==> src/rtl/otter_csr_pkg.sv <==
// Shared definitions for the OTTER machine-mode CSR / interrupt unit:
// CSR addresses, operation encoding, mstatus bit positions and the
// fixed-priority interrupt encoder.
package otter_csr_pkg;

  // Machine-mode CSR addresses
  localparam logic [11:0] CSR_MSTATUS   = 12'h300;
  localparam logic [11:0] CSR_MIE       = 12'h304;
  localparam logic [11:0] CSR_MTVEC     = 12'h305;
  localparam logic [11:0] CSR_MSCRATCH  = 12'h340;
  localparam logic [11:0] CSR_MEPC      = 12'h341;
  localparam logic [11:0] CSR_MCAUSE    = 12'h342;
  localparam logic [11:0] CSR_MIP       = 12'h344;

  // Writable counters
  localparam logic [11:0] CSR_MCYCLE    = 12'hB00;
  localparam logic [11:0] CSR_MCYCLEH   = 12'hB80;
  localparam logic [11:0] CSR_MINSTRET  = 12'hB02;
  localparam logic [11:0] CSR_MINSTRETH = 12'hB82;

  // Read-only user-level counter aliases
  localparam logic [11:0] CSR_CYCLE     = 12'hC00;
  localparam logic [11:0] CSR_CYCLEH    = 12'hC80;
  localparam logic [11:0] CSR_INSTRET   = 12'hC02;
  localparam logic [11:0] CSR_INSTRETH  = 12'hC82;

  typedef enum logic [1:0] {
    CSR_OP_NONE = 2'b00,
    CSR_OP_RW   = 2'b01,
    CSR_OP_RS   = 2'b10,
    CSR_OP_RC   = 2'b11
  } csr_op_t;

  localparam int MSTATUS_MIE    = 3;
  localparam int MSTATUS_MPIE   = 7;
  localparam int IRQ_CAUSE_BASE = 16;

  typedef struct packed {
    logic       valid;
    logic [3:0] idx;
  } irq_win_t;

  // Lowest-numbered requesting source wins
  function automatic irq_win_t irq_prio_enc(input logic [15:0] req);
    irq_win_t win;
    win.valid = 1'b0;
    win.idx   = 4'd0;
    for (int i = 15; i >= 0; i--) begin
      if (req[i]) begin
        win.valid = 1'b1;
        win.idx   = 4'(i);
      end else begin
        win = win;
      end
    end
    return win;
  endfunction

endpackage

==> src/rtl/otter_csr_counter64.sv <==
// 64-bit free-running counter with independently writable 32-bit halves.
// A write to either half takes precedence over the increment that cycle,
// so software sees exactly the value it wrote.
module otter_csr_counter64 (
  input  logic        CSR_clk,
  input  logic        CSR_reset_n,
  input  logic        inc,
  input  logic        wr_lo,
  input  logic        wr_hi,
  input  logic [31:0] wd,
  output logic [63:0] value
);

  logic [63:0] cnt_r;
  logic [63:0] cnt_nx_s;

  // Next count: software write replaces its half and suppresses the increment
  always_comb begin
    cnt_nx_s = cnt_r;
    if (wr_lo || wr_hi) begin
      if (wr_lo) begin
        cnt_nx_s[31:0] = wd;
      end else begin
        cnt_nx_s[31:0] = cnt_r[31:0];
      end
      if (wr_hi) begin
        cnt_nx_s[63:32] = wd;
      end else begin
        cnt_nx_s[63:32] = cnt_r[63:32];
      end
    end else if (inc) begin
      cnt_nx_s = cnt_r + 64'd1;
    end else begin
      cnt_nx_s = cnt_r;
    end
  end

  // Counter state register
  always_ff @(posedge CSR_clk or negedge CSR_reset_n) begin
    if (!CSR_reset_n) begin
      cnt_r <= 64'd0;
    end else begin
      cnt_r <= cnt_nx_s;
    end
  end

  assign value = cnt_r;

endmodule

==> src/rtl/otter_csr_irq.sv <==
// OTTER machine-mode CSR file with NUM_IRQ edge-captured interrupt sources,
// fixed-priority arbitration, direct/vectored mtvec and 64-bit counters.
module otter_csr_irq
  import otter_csr_pkg::*;
#(
  parameter int          NUM_IRQ     = 4,
  parameter int          VECTORED_EN = 1,
  parameter logic [31:0] RESET_MTVEC = 32'h0
) (
  input  logic               CSR_clk,
  input  logic               CSR_reset_n,
  input  logic [NUM_IRQ-1:0] CSR_irq,
  input  logic [11:0]        CSR_addr,
  input  logic [1:0]         CSR_op,
  input  logic [31:0]        CSR_WD,
  input  logic [31:0]        CSR_pc,
  input  logic               CSR_int_taken,
  input  logic               CSR_mret_exec,
  input  logic               CSR_instret,
  output logic               CSR_int_req,
  output logic [31:0]        CSR_trap_pc,
  output logic [31:0]        CSR_mepc,
  output logic [31:0]        CSR_RD,
  output logic               CSR_illegal
);

  // mtvec bit 1 never holds a value; bit 0 only when vectored mode is allowed
  localparam logic [31:0] MTVEC_MASK = (VECTORED_EN != 0) ? 32'hFFFF_FFFD : 32'hFFFF_FFFC;

  logic [NUM_IRQ-1:0] mie_r;
  logic [NUM_IRQ-1:0] pend_r;
  logic [NUM_IRQ-1:0] irq_prev_r;
  logic [NUM_IRQ-1:0] edge_s;
  logic [NUM_IRQ-1:0] pend_nx_s;
  logic               mstatus_mie_r;
  logic               mstatus_mpie_r;
  logic [31:0]        mtvec_r;
  logic [31:0]        mscratch_r;
  logic [31:0]        mepc_r;
  logic [31:0]        mcause_r;
  logic [63:0]        mcycle_s;
  logic [63:0]        minstret_s;

  logic [31:0] mie_full_s;
  logic [31:0] mip_full_s;
  logic [31:0] mstatus_full_s;
  logic [31:0] rd_s;
  logic [31:0] wv_s;
  logic [31:0] vec_off_s;
  logic [15:0] win_req_s;
  logic [15:0] clr_s;
  logic        mapped_s;
  logic        ro_s;
  logic        illegal_s;
  logic        wr_en_s;
  logic        take_s;
  logic        int_req_s;
  irq_win_t    win_s;
  csr_op_t     op_s;

  assign op_s = csr_op_t'(CSR_op);

  // Widen the packed interrupt state to CSR bit positions and form requests
  always_comb begin
    mie_full_s = 32'd0;
    mie_full_s[IRQ_CAUSE_BASE +: NUM_IRQ] = mie_r;
    mip_full_s = 32'd0;
    mip_full_s[IRQ_CAUSE_BASE +: NUM_IRQ] = pend_r;
    mstatus_full_s = 32'd0;
    mstatus_full_s[MSTATUS_MIE]  = mstatus_mie_r;
    mstatus_full_s[MSTATUS_MPIE] = mstatus_mpie_r;
    win_req_s = 16'd0;
    win_req_s[NUM_IRQ-1:0] = pend_r & mie_r;
  end

  assign win_s     = irq_prio_enc(win_req_s);
  assign int_req_s = mstatus_mie_r & win_s.valid;
  assign take_s    = CSR_int_taken & int_req_s;
  assign edge_s    = CSR_irq & ~irq_prev_r;
  assign vec_off_s = (32'(IRQ_CAUSE_BASE) + {28'd0, win_s.idx}) << 2;

  // Address decode: old CSR value, whether it exists, whether it is read-only
  always_comb begin
    rd_s     = 32'd0;
    mapped_s = 1'b1;
    ro_s     = 1'b0;
    case (CSR_addr)
      CSR_MSTATUS:   rd_s = mstatus_full_s;
      CSR_MIE:       rd_s = mie_full_s;
      CSR_MTVEC:     rd_s = mtvec_r;
      CSR_MSCRATCH:  rd_s = mscratch_r;
      CSR_MEPC:      rd_s = mepc_r;
      CSR_MCAUSE:    rd_s = mcause_r;
      CSR_MIP:       rd_s = mip_full_s;
      CSR_MCYCLE:    rd_s = mcycle_s[31:0];
      CSR_MCYCLEH:   rd_s = mcycle_s[63:32];
      CSR_MINSTRET:  rd_s = minstret_s[31:0];
      CSR_MINSTRETH: rd_s = minstret_s[63:32];
      CSR_CYCLE:     begin rd_s = mcycle_s[31:0];    ro_s = 1'b1; end
      CSR_CYCLEH:    begin rd_s = mcycle_s[63:32];   ro_s = 1'b1; end
      CSR_INSTRET:   begin rd_s = minstret_s[31:0];  ro_s = 1'b1; end
      CSR_INSTRETH:  begin rd_s = minstret_s[63:32]; ro_s = 1'b1; end
      default:       begin rd_s = 32'd0; mapped_s = 1'b0; end
    endcase
  end

  // Write value from the read-modify-write operation
  always_comb begin
    case (op_s)
      CSR_OP_RW: wv_s = CSR_WD;
      CSR_OP_RS: wv_s = rd_s | CSR_WD;
      CSR_OP_RC: wv_s = rd_s & ~CSR_WD;
      default:   wv_s = rd_s;
    endcase
  end

  assign illegal_s = (op_s != CSR_OP_NONE) && (!mapped_s || ro_s);
  assign wr_en_s   = (op_s != CSR_OP_NONE) && !illegal_s;

  // Pending update: software write, then clear of the taken source, then new edges win
  always_comb begin
    clr_s = 16'd0;
    if (take_s) begin
      clr_s[win_s.idx] = 1'b1;
    end else begin
      clr_s = 16'd0;
    end
    if (wr_en_s && (CSR_addr == CSR_MIP)) begin
      pend_nx_s = wv_s[IRQ_CAUSE_BASE +: NUM_IRQ];
    end else begin
      pend_nx_s = pend_r;
    end
    pend_nx_s = (pend_nx_s & ~clr_s[NUM_IRQ-1:0]) | edge_s;
  end

  // Trap-entry state: trap entry beats CSR write beats MRET
  always_ff @(posedge CSR_clk or negedge CSR_reset_n) begin
    if (!CSR_reset_n) begin
      mstatus_mie_r  <= 1'b0;
      mstatus_mpie_r <= 1'b0;
      mepc_r         <= 32'd0;
      mcause_r       <= 32'd0;
    end else begin
      if (take_s) begin
        mstatus_mpie_r <= mstatus_mie_r;
        mstatus_mie_r  <= 1'b0;
      end else if (wr_en_s && (CSR_addr == CSR_MSTATUS)) begin
        mstatus_mie_r  <= wv_s[MSTATUS_MIE];
        mstatus_mpie_r <= wv_s[MSTATUS_MPIE];
      end else if (CSR_mret_exec) begin
        mstatus_mie_r  <= mstatus_mpie_r;
        mstatus_mpie_r <= 1'b1;
      end else begin
        mstatus_mie_r  <= mstatus_mie_r;
        mstatus_mpie_r <= mstatus_mpie_r;
      end
      if (take_s) begin
        mepc_r <= {CSR_pc[31:2], 2'b00};
      end else if (wr_en_s && (CSR_addr == CSR_MEPC)) begin
        mepc_r <= {wv_s[31:2], 2'b00};
      end else begin
        mepc_r <= mepc_r;
      end
      if (take_s) begin
        mcause_r <= 32'h8000_0000 | (32'(IRQ_CAUSE_BASE) + {28'd0, win_s.idx});
      end else if (wr_en_s && (CSR_addr == CSR_MCAUSE)) begin
        mcause_r <= wv_s;
      end else begin
        mcause_r <= mcause_r;
      end
    end
  end

  // Software-only configuration registers
  always_ff @(posedge CSR_clk or negedge CSR_reset_n) begin
    if (!CSR_reset_n) begin
      mie_r      <= '0;
      mtvec_r    <= RESET_MTVEC & MTVEC_MASK;
      mscratch_r <= 32'd0;
    end else begin
      if (wr_en_s && (CSR_addr == CSR_MIE)) begin
        mie_r <= wv_s[IRQ_CAUSE_BASE +: NUM_IRQ];
      end else begin
        mie_r <= mie_r;
      end
      if (wr_en_s && (CSR_addr == CSR_MTVEC)) begin
        mtvec_r <= wv_s & MTVEC_MASK;
      end else begin
        mtvec_r <= mtvec_r;
      end
      if (wr_en_s && (CSR_addr == CSR_MSCRATCH)) begin
        mscratch_r <= wv_s;
      end else begin
        mscratch_r <= mscratch_r;
      end
    end
  end

  // Interrupt edge history and pending flags
  always_ff @(posedge CSR_clk or negedge CSR_reset_n) begin
    if (!CSR_reset_n) begin
      irq_prev_r <= '0;
      pend_r     <= '0;
    end else begin
      irq_prev_r <= CSR_irq;
      pend_r     <= pend_nx_s;
    end
  end

  otter_csr_counter64 u_mcycle (
    .CSR_clk     (CSR_clk),
    .CSR_reset_n (CSR_reset_n),
    .inc         (1'b1),
    .wr_lo       (wr_en_s && (CSR_addr == CSR_MCYCLE)),
    .wr_hi       (wr_en_s && (CSR_addr == CSR_MCYCLEH)),
    .wd          (wv_s),
    .value       (mcycle_s)
  );

  otter_csr_counter64 u_minstret (
    .CSR_clk     (CSR_clk),
    .CSR_reset_n (CSR_reset_n),
    .inc         (CSR_instret),
    .wr_lo       (wr_en_s && (CSR_addr == CSR_MINSTRET)),
    .wr_hi       (wr_en_s && (CSR_addr == CSR_MINSTRETH)),
    .wd          (wv_s),
    .value       (minstret_s)
  );

  assign CSR_int_req = int_req_s;
  assign CSR_trap_pc = mtvec_r[0] ? ({mtvec_r[31:2], 2'b00} + vec_off_s)
                                  : {mtvec_r[31:2], 2'b00};
  assign CSR_mepc    = mepc_r;
  assign CSR_RD      = rd_s;
  assign CSR_illegal = illegal_s;

endmodule

==> config.mk <==
export PLATFORM = ihp-sg13g2
export DESIGN_NAME = otter_csr_irq
export DESIGN_NICKNAME = d
export VERILOG_FILES = /design/src/rtl/otter_csr_pkg.sv /design/src/rtl/otter_csr_counter64.sv /design/src/rtl/otter_csr_irq.sv
export SDC_FILE = /design/constraint.sdc
export NUM_CORES = 1
export LEC_CHECK = 0
export ABC_AREA = 0
export BUFFER_PORTS_ARGS = -buffer_cell sg13g2_buf_2
export CORE_UTILIZATION = 40
export CTS_CLUSTER_DIAMETER = 150
export DETAILED_ROUTE_END_ITERATION = 8
export GPL_TIMING_DRIVEN = 1
export PLACE_DENSITY = 0.58
export REMOVE_ABC_BUFFERS = 1
export SKIP_LAST_GASP = 1
export SLEW_MARGIN = 20
export SYNTH_ARGS = -nofsm -noshare
export SYNTH_HDL_FRONTEND = slang
export SYNTH_SLANG_ARGS = --single-unit
==> constraint.sdc <==
create_clock -name CSR_clk -period 3.4 [get_ports CSR_clk]
set_input_delay 0.17 -clock CSR_clk [delete_from_list [all_inputs] [get_ports CSR_clk]]
set_output_delay 0.17 -clock CSR_clk [all_outputs]
set_load 0.01 [all_outputs]
==> metrics, run 1 <==
mean post-synth cell area=13.8 sq um; CTS sink count=267; worst clock skew=0.0129 ns; # rows=79; share of cells above drive strength 1=10.3%; FF+latch count, synth=267; Final period util=80.4%; worst setup path category=in2reg; vias in the first global route=20600; RSZ-0062 raised after global routing=no; final hold vios=0; Multi-input gate area=0.0187 sq mm; Avg Vias per Cell=7.97; Initial Util=40.7%; R2R cell count=8; max-fanout violation count=0; register area=0.0131 sq mm; clock slew at reported path FFs=0.03 ns; relative slew slack=55.2%; maximum vdd drop=12200 uV; sequential cell area fraction in the yosys report=35.6%; Final HPWL DP=102000 um; Slowest cell on crit path=a221oi_1; total wire length=125000 um; Leakage=3.41 uW; IO Pins=185; die area=0.114 sq mm; initial antenna violation count=0; Final Critical Period=2.73 ns; CTS resizes=0; Core Area=0.0904 sq mm; Util after Layout=42.7%; PortBufs=178; setup_tns=0 ns; clock latency at the later pin of the worst-skew pair=0.28 ns; final setup violation count=0; pre-CTS setup slack=0.531 ns; CP Cell Sequence=buf_2, nor2b_2, a22oi_1, buf_1, buf_1, buf_1, nor3_1, a221oi_1, nand3_1, a221oi_1, a221oi_1; DRT iter0 DRCs=2305; Routed wire per std cell=45.1 um; PwrDens=234 mW/mm^2; DR DRC count=0; Tapcell Cnt=0; Overflow after GRT=0; 1st-pass router iterations=5; final net count=2862; Post-Syn Area=0.0368 sq mm; Hold WC Path Type=in2reg; area delta synth->final=5.01%; maximum root-to-sink buffer count=3; status=finished, final reports clean; Final GP Congestion=0.620; Root Driver=buf_16; Final ANT Viol Nets=0; CTS tree=done; max cap viols=0; ys flop type=dfrbpq_1; largest net degree at the start of global routing=9; Gate Count Post-Synth=2664; YS warnings=1; Die Span Y=338 um; critical path endpoint category=flip-flop; slew at the pin closest to its max-slew limit=1.12 ns; Design Power=9030 uW; Crit Path Max Fanout=8; Worst setup SP type=input pin; worst endpoint required time=3.49 ns; hold path depth=3; first-pass GRT wire length=176000 um; Horiz. Die Dim=338 um; CP peak stage delay=0.83 ns; Critical Path AT=2.82 ns; maximum clock rate=366 MHz; htree depth=3; Filler cells=5680; GRT Total Usage=13.9%; Pins Over Slew Limit=0; # diodes=0; Yosys cell types=40; final critical-path setup slack=0.668 ns; number of CTS-inserted buffers=43; vias=22200
## cell usage in the layout, fill, tap and decap left out, types with 101 or more instances in the layout
cell and instances:
nor3_1 101, dfrbpq_1 267, inv_1 117, buf_1 280, o21ai_1 301, a21oi_1 190, nand3_1 106, nand2_1 267
nor2_1 146, buf_2 194, a221oi_1 139
## logic make-up after synthesis
logic type	Yosys count	synth area share (%)
AND/OR/NAND/NOR	1013	25.4
AO/OA/AOI/OAI	768	21.9
buffers and inverters	535	13.5
flip-flops	267	35.6
multiplexers	44	2.22
XOR/XNOR	36	1.42
other	1	0.0197
## cell type report
cell class | instances | share of cell area [%]
multi-input combinational | 1861 | 48.5
timing repair buffer | 480 | 10.1
inverter | 118 | 1.67
clock buffer | 50 | 5.87
tie | 4 | 0.0751
sequential | 267 | 33.8
## repair_timing
action / 4_1_cts / 5_1_grt
setup buffers: 0 / 0
hold buffers: 4 / 0
setup endpoints to repair: 0 / 0
endpoints found under the hold margin: 4 / 0
## flip-flops by register name, indices dropped and copies added, names as in the netlist
| name | flops |
|---|---|
| pend_r | 4 |
| mscratch_r | 32 |
| mcause_r | 32 |
| mstatus_mie_r | 1 |
| mie_r | 4 |
| u_minstret.value | 64 |
| irq_prev_r | 4 |
| mtvec_r | 31 |
| u_mcycle.value | 64 |
| mstatus_mpie_r | 1 |
| CSR_mepc | 30 |
## power by group
part / total [uW] / internal, uW / switching [uW]
Sequential: 4740 / 4530 / 206
Clock: 3240 / 2140 / 1090
Combinational: 1050 / 387 / 667
## critical path, delay by kind of cell
family                 cells  cell delay, ns
buffers and inverters      4            0.75
AND/OR/NAND/NOR            3            0.35
AO/OA/AOI/OAI              4            1.55
## through the flow
stage / cells / instance area [sq um] / hold WS [ns]
finish: 2780 / 38600 / 0.0624
global route: 2780 / 38600 / 0.0274
CTS: 2780 / 38600 / 0.0189
detailed placement: 2726 / 36300 / 0.270
global placement: 2726 / 36300 / 0.268
floorplan: 2250 / 32500 / 0.202
## per-layer routing
metal | vias up | GRT usage, % | wire, um
Metal5 | - | 0 | 459
Metal4 | 76 | 1.24 | 12600
Metal3 | 1530 | 23.7 | 59400
Metal2 | 10700 | 31.3 | 52900
Metal1 | 9840 | - | -
## synthesized netlist by cell type (all sizes together) (10+ instances only)
master | instances | area [sq um]
nor3 | 112 | 1100
and4 | 28 | 406
nand2b | 30 | 272
or2 | 18 | 163
or4 | 12 | 174
buf | 417 | 4330
a21o | 36 | 457
and3 | 41 | 521
nand2 | 271 | 1980
dfrbpq | 267 | 13100
nor2b | 10 | 94.3
o21ai | 301 | 2730
or3 | 12 | 154
mux2 | 43 | 780
a22oi | 100 | 1080
inv | 118 | 644
nor2 | 155 | 1160
nand4 | 60 | 653
nand3 | 106 | 962
nor4 | 59 | 762
and2 | 85 | 771
a21oi | 192 | 1750
xnor2 | 31 | 450
a221oi | 139 | 2020
nand3b | 14 | 178
## worst paths after layout
| check | end | slack (ns) | from |
|---|---|---|---|
| worst max-delay path | u_mcycle.value[35]$_DFFE_PN0P_ | 0.67 | CSR_addr[11] |
| worst min-delay path | CSR_mepc[4]$_DFFE_PN0P_ | 0.06 | CSR_pc[4] |
| worst max register to register | u_minstret.value[58]$_DFFE_PN0P_ | 1.00 | u_minstret.value[16]$_DFFE_PN0P_ |
| worst min register to register | mscratch_r[10]$_DFFE_PN0P_ | 0.28 | mscratch_r[10]$_DFFE_PN0P_ |
| max in group asynchronous | u_mcycle.value[61]$_DFFE_PN0P_ | 2.15 | CSR_reset_n |
| min in group asynchronous | u_mcycle.value[36]$_DFFE_PN0P_ | 0.20 | CSR_reset_n |
(Power assumes the default switching activity.)
==> run 2: changes to the inputs <==
--- a/config.mk
+++ b/config.mk
@@ -5,13 +5,13 @@
 export SDC_FILE = /design/constraint.sdc
 export NUM_CORES = 1
 export LEC_CHECK = 0
-export ABC_AREA = 0
+export ABC_AREA = 1
 export BUFFER_PORTS_ARGS = -buffer_cell sg13g2_buf_2
 export CORE_UTILIZATION = 40
 export CTS_CLUSTER_DIAMETER = 150
 export DETAILED_ROUTE_END_ITERATION = 8
 export GPL_TIMING_DRIVEN = 1
-export PLACE_DENSITY = 0.58
+export PLACE_DENSITY = 0.62
 export REMOVE_ABC_BUFFERS = 1
 export SKIP_LAST_GASP = 1
 export SLEW_MARGIN = 20
==> constraint.sdc (replaced) <==
create_clock -name CSR_clk -period 2.4 [get_ports CSR_clk]
set_input_delay 0.12 -clock CSR_clk [delete_from_list [all_inputs] [get_ports CSR_clk]]
set_output_delay 0.12 -clock CSR_clk [all_outputs]
set_load 0.01 [all_outputs]
==> run 2 against run 1 <==
  * Critical path depth increased by 16
  * Sequential power grew 41%
  * Sequential share of layout area is 0.25 points lower
  * The flow now finishes with violations (setup timing)
  * Largest cell class unchanged
==> metrics, run 2 <==
final hold vios=0 (unchanged); DR WL Metal4=8950 um (-29%); Post-synth top cells=nand2_1, inv_1, dfrbpq_1; Top Layer Used=Metal5; status=finished with violations; Crit Path Max Fanout=8 (unchanged); YS warnings=1 (unchanged); DRT iter0 DRCs=1695 (-26%); register area=0.0131 sq mm (about the same); CTS tree=done; Root Driver=buf_16; RSZ-0062 raised after global routing=yes; Metal3 wire len=49800 um (-16%); Final ANT Viol Nets=0 (unchanged); Final HPWL DP=82600 um (-19%); Die Span Y=315 um (-7.0%); Routed wire per std cell=35.7 um (-21%); most frequent cell after synthesis=nand2_1; Util after Layout=50.5% (+7.8 points); worst setup path category=reg2out; Pins Over Slew Limit=0 (unchanged); final setup violation count=66 (+66); Crit. Startpoint=mie_r[3]$_DFFE_PN0P_; R2R cell count=21 (+13); number of CTS-inserted buffers=43 (unchanged); max-fanout violation count=0 (unchanged); maximum clock rate=307 MHz; Critical Path AT=3.14 ns (+0.32 ns); Yosys cell types=36 (-10%); worst endpoint required time=2.28 ns (-1.21 ns); 1st-pass router iterations=5 (unchanged); first-pass GRT wire length=153000 um (-13%); worst clock skew=0.0134 ns (+0.000445 ns); vias in the first global route=19500 (-5.1%); total wire length=105000 um (-16%); maximum vdd drop=7710 uV (-37%); worst hold start=CSR_pc[12]; mean post-synth cell area=13.2 sq um (-4.6%); final net count=3035 (+6.0%); violated checks=setup timing; max cap viols=0 (unchanged); Initial Util=40.6% (-0.086 points); Filler cells=4634 (-18%); Final GP Congestion=0.564 (-9.0%); Tapcell Cnt=0 (unchanged); area delta synth->final=24.4%; die area=0.0990 sq mm (-13%); # rows=73 (-7.6%); most frequent cells in the layout=buf_1, nand2_1, inv_1; vias=20000 (-9.9%); setup_tns=-17.10 ns (-17.10 ns); largest net degree at the start of global routing=9 (unchanged); Horiz. Die Dim=315 um (-7.0%); worst reg2reg endpoint=u_minstret.value[54]$_DFFE_PN0P_; Gate Count Post-Synth=2376 (-11%); Hold Path Sink=CSR_mepc[12]$_DFFE_PN0P_; IO Pins=185 (unchanged); Worst setup SP type=flip-flop; GRT Total Usage=13.7% (-0.20 points); final critical-path setup slack=-0.857 ns (-1.52 ns); # diodes=0 (unchanged); clock slew at reported path FFs=0.03 ns (about the same); hold path depth=3 (unchanged); Avg Vias per Cell=6.76 (-15%); share of cells above drive strength 1=18.0% (+7.8 points); Core Area=0.0771 sq mm (-15%); Multi-input gate area=0.0151 sq mm (-19%); post-synth top area share=41.8% (+6.3 points); relative slew slack=72.5% (+17 points); Post-Syn Area=0.0313 sq mm (-15%); htree depth=3 (unchanged); top post-synthesis cells by area=dfrbpq_1, nand2_1, a22oi_1, a21oi_1, o21ai_1; PortBufs=178 (unchanged); Leakage=2.60 uW (-24%); CTS sink count=267 (unchanged); most common cell after layout, fill and taps aside=buf_1; Yosys top cell by area=dfrbpq_1; slew at the pin closest to its max-slew limit=0.689 ns (-0.435 ns); ys flop type=dfrbpq_1; Final period util=136%; FF-to-FF Start=u_minstret.value[0]$_DFFE_PN0P_; critical path endpoint category=output port; wl on Metal2=46100 um (-13%); initial antenna violation count=0 (unchanged); PwrDens=323 mW/mm^2 (+38%); DR DRC count=0 (unchanged); clock latency at the later pin of the worst-skew pair=0.28 ns (about the same); Hold WC Path Type=in2reg; slack of the worst reg-to-reg path=-0.32 ns (-1.32 ns); Overflow after GRT=0 (unchanged); maximum root-to-sink buffer count=3 (unchanged); sequential cell area fraction in the yosys report=41.8% (+6.3 points); FF+latch count, synth=267 (unchanged); Final Critical Period=3.26 ns
## run 2: cell count changes after synthesis, sizes merged, moves of 52 or more
cell    before  now
buf        417  205
inv        118  309
nand2      271  403
a221oi     139   14
a22oi      100  206
o21ai      301  195
and2        85   13
nor3       112   60
## run 2: worst max-delay path: stages, from the launching register on
cell and delay (ns):
dfrbpq_2 0.19, nand2_2 0.07, inv_2 0.04, nand2_2 0.04, nand2_2 0.03, nand3_1 0.12
o21ai_1 0.13, buf_2 0.13, nand2b_2 0.08, nand2_2 0.05, nand4_1 0.09, buf_4 0.11
nor3_2 0.13, nand4_1 0.15, buf_4 0.12, nor3_2 0.13, nand4_1 0.13, buf_2 0.12
nor3_2 0.15, nand4_1 0.20, buf_4 0.13, nor3_2 0.11, buf_8 0.11, buf_16 0.07
nand2_2 0.04, nand2_2 0.04, nand2_2 0.05, buf_2 0.08
## run 2: power by group
| group | switching, uW | total, uW | internal, uW |
|---|---|---|---|
| Combinational | 804 | 1300 | 500 |
| Sequential | 247 | 6670 | 6430 |
| Clock | 1560 | 4590 | 3030 |
## run 2: logic make-up after synthesis
logic type / Yosys count / synth area share, %
simple gates: 876 / 23.1
compound gates: 637 / 20.0
buf+inv: 514 / 11.2
flops: 267 / 41.8
xor+xnor: 77 / 3.57
mux: 4 / 0.232
other cells: 1 / 0.0232
## run 2: cell type report
cell class	count	area share (%)
Sequential cell	267	33.6
Tie cell	4	0.0745
Timing Repair Buffer	729	17.2
Inverter	309	4.51
Clock buffer	50	5.82
Multi-Input combinational cell	1594	38.8
## run 2: stage by stage
step	total power, uW	setup WS [ns]	instances	instance area [sq um]	hold slack [ns]
final	12600	-0.857	2953	38900	0.0601
after global routing	12900	-1.06	2953	38900	0.0274
after CTS	12500	-0.776	2989	38600	0.0147
after detailed placement	7920	-0.516	2807	34900	0.220
after global placement	7880	-0.421	2807	34900	0.218
after floorplan	7270	-1.93	2174	29500	0.152
## run 2: routing by layer
metal | up-vias | GRT usage, %
Metal5 | - | 0.0802
Metal4 | 41 | 1.46
Metal3 | 1178 | 23.2
Metal2 | 9421 | 30.6
Metal1 | 9311 | -
## run 2: worst max path at each step
stage / to / slack, ns / depth (start not counted)
global route: CSR_trap_pc[31] / -1.06 / 27
finish: CSR_trap_pc[30] / -0.86 / 27
floorplan: u_minstret.value[41]$_DFFE_PN0P_ / -1.93 / 16
detailed placement: CSR_trap_pc[30] / -0.52 / 25
CTS: CSR_trap_pc[3] / -0.78 / 42
global placement: CSR_trap_pc[30] / -0.42 / 26
## run 2: what timing repair did
item / CTS / global route
gates resized for setup: 88 / 105
endpoints found under the setup margin: 60 / 89
endpoints found under the hold margin: 8 / 0
pin swaps: 21 / 82
setup buffers: 132 / 50
hold buffers: 4 / 0
==> run 3: changes to the inputs <==
--- a/config.mk
+++ b/config.mk
@@ -6,12 +6,13 @@
 export NUM_CORES = 1
 export LEC_CHECK = 0
 export ABC_AREA = 1
+export ABC_CLOCK_PERIOD_IN_PS = 3000
 export BUFFER_PORTS_ARGS = -buffer_cell sg13g2_buf_2
 export CORE_UTILIZATION = 40
 export CTS_CLUSTER_DIAMETER = 150
 export DETAILED_ROUTE_END_ITERATION = 8
 export GPL_TIMING_DRIVEN = 1
-export PLACE_DENSITY = 0.62
+export PLACE_DENSITY_LB_ADDON = 0.08
 export REMOVE_ABC_BUFFERS = 1
 export SKIP_LAST_GASP = 1
 export SLEW_MARGIN = 20
==> constraint.sdc (replaced) <==
create_clock -name CSR_clk -period 3 [get_ports CSR_clk]
set_input_delay 0.15 -clock CSR_clk [delete_from_list [all_inputs] [get_ports CSR_clk]]
set_output_delay 0.15 -clock CSR_clk [all_outputs]
set_load 0.01 [all_outputs]
==> run 3 against run 2 <==
  * The flow still finishes with violations (setup timing)
  * Register-to-register slack improved by 0.44 ns
  * Critical endpoint is now CSR_trap_pc[31]
  * Highest routed layer unchanged
  * Total power shrank 21%
  * Critical path type unchanged
  * Routed wire length is 2.8% lower
==> metrics, run 3 (synthesized netlist as in run 2, its figures left out) <==
Crit path max-delay family=simple AND/OR/NAND/NOR gates; final hold vios=0 (unchanged); combinational share of power=9.6% (-0.8 points); Metal3 wire len=50900 um (+2.2%); Routed wire per std cell=35.7 um (about the same); final net count=2953 (-2.7%); Sequential Power Share=53.7% (+0.6 points); violated checks=setup timing; die area=0.0990 sq mm (unchanged); clock slew at reported path FFs=0.02 ns (about the same); 1st-pass router iterations=5 (unchanged); critical path endpoint category=output port; most common cell after layout, fill and taps aside=nand2_1; Worst Path Buf+Inv=10 (+1); status=finished with violations; Pins Over Slew Limit=0 (unchanged); Hold WC Path Type=in2reg; max cap viols=0 (unchanged); Critical Path AT=3.00 ns (-0.14 ns); setup_tns=-0.933 ns (+16.17 ns); part of the power in the clock network=36.7% (+0.2 points); register area=0.0131 sq mm (about the same); Final GP Congestion=0.552 (-2.2%); DR DRC count=0 (unchanged); Crit Path Max Fanout=8 (unchanged); share of cells above drive strength 1=13.6% (-4.4 points); Final Critical Period=3.15 ns; Worst Hold Margin=0.0830 ns (+0.0229 ns); area delta synth->final=19.6%; Tapcell Cnt=0 (unchanged); vias in the first global route=18800 (-3.5%); largest net degree at the start of global routing=9 (unchanged); Switching Share=20.2% (-0.53 points); DRT iter0 DRCs=1186 (-30%); vias=18700 (-6.1%); post-route cell area=0.0374 sq mm (-3.9%); Avg Vias per Cell=6.52 (-3.5%); Design Power=9940 uW (-21%); maximum vdd drop=7630 uV (-1.0%); # rows=73 (unchanged); relative slew slack=80.8% (+8.3 points); htree depth=3 (unchanged); maximum clock rate=317 MHz; CTS sink count=267 (unchanged); Final HPWL DP=82300 um (-0.40%); Slowest cell on crit path=dfrbpq_2; Horiz. Die Dim=315 um (unchanged); Pint=7930 uW (-20%); most used cell, CP=nand2_2; CP peak stage delay=0.19 ns (about the same); Util after Layout=48.6% (-2.0 points); final critical-path setup slack=-0.151 ns (+0.706 ns); Die Span Y=315 um (unchanged); maximum root-to-sink buffer count=3 (unchanged); Core Area=0.0771 sq mm (unchanged); worst clock skew=0.00831 ns (-0.00506 ns); Multi-input gate area=0.0148 sq mm (-1.9%); Post-DP Area=0.0341 sq mm (-2.3%); wl on Metal2=46800 um (+1.7%); initial antenna violation count=0 (unchanged); RSZ-0062 raised after global routing=yes; Leakage=2.65 uW (+1.8%); CTS tree=done; worst setup path category=reg2out; DR WL Metal4=4670 um (-48%); Root Driver=buf_16; most frequent cells in the layout=nand2_1, buf_1, inv_1; first-pass GRT wire length=147000 um (-4.0%); PortBufs=178 (unchanged); Overflow after GRT=0 (unchanged); final setup violation count=7 (-89%); worst endpoint required time=2.85 ns (+0.57 ns); Worst setup SP type=flip-flop; slew at the pin closest to its max-slew limit=0.481 ns (-0.208 ns); GRT Total Usage=13.3% (-0.40 points); IO Pins=185 (unchanged); clock latency at the later pin of the worst-skew pair=0.28 ns (about the same); # diodes=0 (unchanged); number of CTS-inserted buffers=43 (unchanged); PwrDens=266 mW/mm^2 (-18%); total wire length=102000 um (-2.8%); Final period util=105%; P_sw=2010 uW (-23%); Final ANT Viol Nets=0 (unchanged); Initial Util=40.6% (unchanged); Filler cells=4810 (+3.8%); max-fanout violation count=0 (unchanged)
## run 3: path summary, 6_finish.rpt
check / startpoint / end / slack [ns] / cells after the start
max: pend_r[3]$_DFF_PN0_ / CSR_trap_pc[31] / -0.15 / 28
max reg2reg: u_minstret.value[1]$_DFFE_PN0P_ / u_minstret.value[62]$_DFFE_PN0P_ / 0.12 / 22
max in group asynchronous: CSR_reset_n / u_minstret.value[12]$_DFFE_PN0P_ / 1.78 / 5
min: CSR_pc[3] / CSR_mepc[3]$_DFFE_PN0P_ / 0.08 / 3
min reg2reg: irq_prev_r[3]$_DFF_PN0_ / pend_r[3]$_DFF_PN0_ / 0.25 / 1
min in group asynchronous: CSR_reset_n / CSR_mepc[30]$_DFFE_PN0P_ / 0.18 / 1
## run 3: final cells by class
type / count / share of cell area [%]
clock buffers: 50 / 6.06
inverters: 309 / 4.56
flip-flops and latches: 267 / 35.0
tie cells: 4 / 0.0776
repair buffers: 647 / 14.7
multi-input cells: 1594 / 39.6
## run 3: what timing repair did
| item | in CTS | in global routing |
|---|---|---|
| hold buffers | 4 | 0 |
| endpoints found under the setup margin | 10 | 99 |
| resized for setup | 23 | 37 |
| setup buffers | 87 | 24 |
| pin swaps | 6 | 19 |
| hold endpoints to repair | 4 | 0 |
## run 3: per-stage QoR
| step | setup WS, ns | cells |
|---|---|---|
| floorplan | -1.36 | 2174 |
| global placement | 0.0250 | 2724 |
| detailed placement | -0.0187 | 2724 |
| CTS | -0.165 | 2865 |
| global route | -0.459 | 2871 |
| finish | -0.151 | 2871 |
## run 3: power groups by stage
stage               registers [uW]  clock network, uW  logic [uW]
global placement              5360                  0         903
finish                        5340               3650         951
detailed placement            5370                  0         916
floorplan                     5330                  0         486
global route                  5370               3790        1060
CTS                           5340               3640         931
## run 3: layer usage
metal   vias to the layer above  share of wire [%]  track usage [%]
Metal5                        -              0.026                0
Metal2                     8963                 46             29.0
Metal3                      613                 50             23.9
Metal4                        2                4.6            0.542
Metal1                     9149                  -                -
## run 3: worst register-to-register path: stages, from the launching register on
cell      delay [ns]
dfrbpq_1        0.19
nand2_2         0.06
nor3_2          0.16
nand4_1         0.17
buf_2           0.13
buf_2           0.10
nor3_2          0.12
nand4_1         0.14
buf_4           0.12
nor3_2          0.14
nand4_1         0.13
buf_4           0.12
nor3_2          0.17
nand4_1         0.13
buf_2           0.11
nor3_2          0.11
nand3_1         0.10
buf_4           0.11
nor3_2          0.17
nand2_1         0.09
nand2_1         0.04
nand3_1         0.07
a21oi_1         0.08
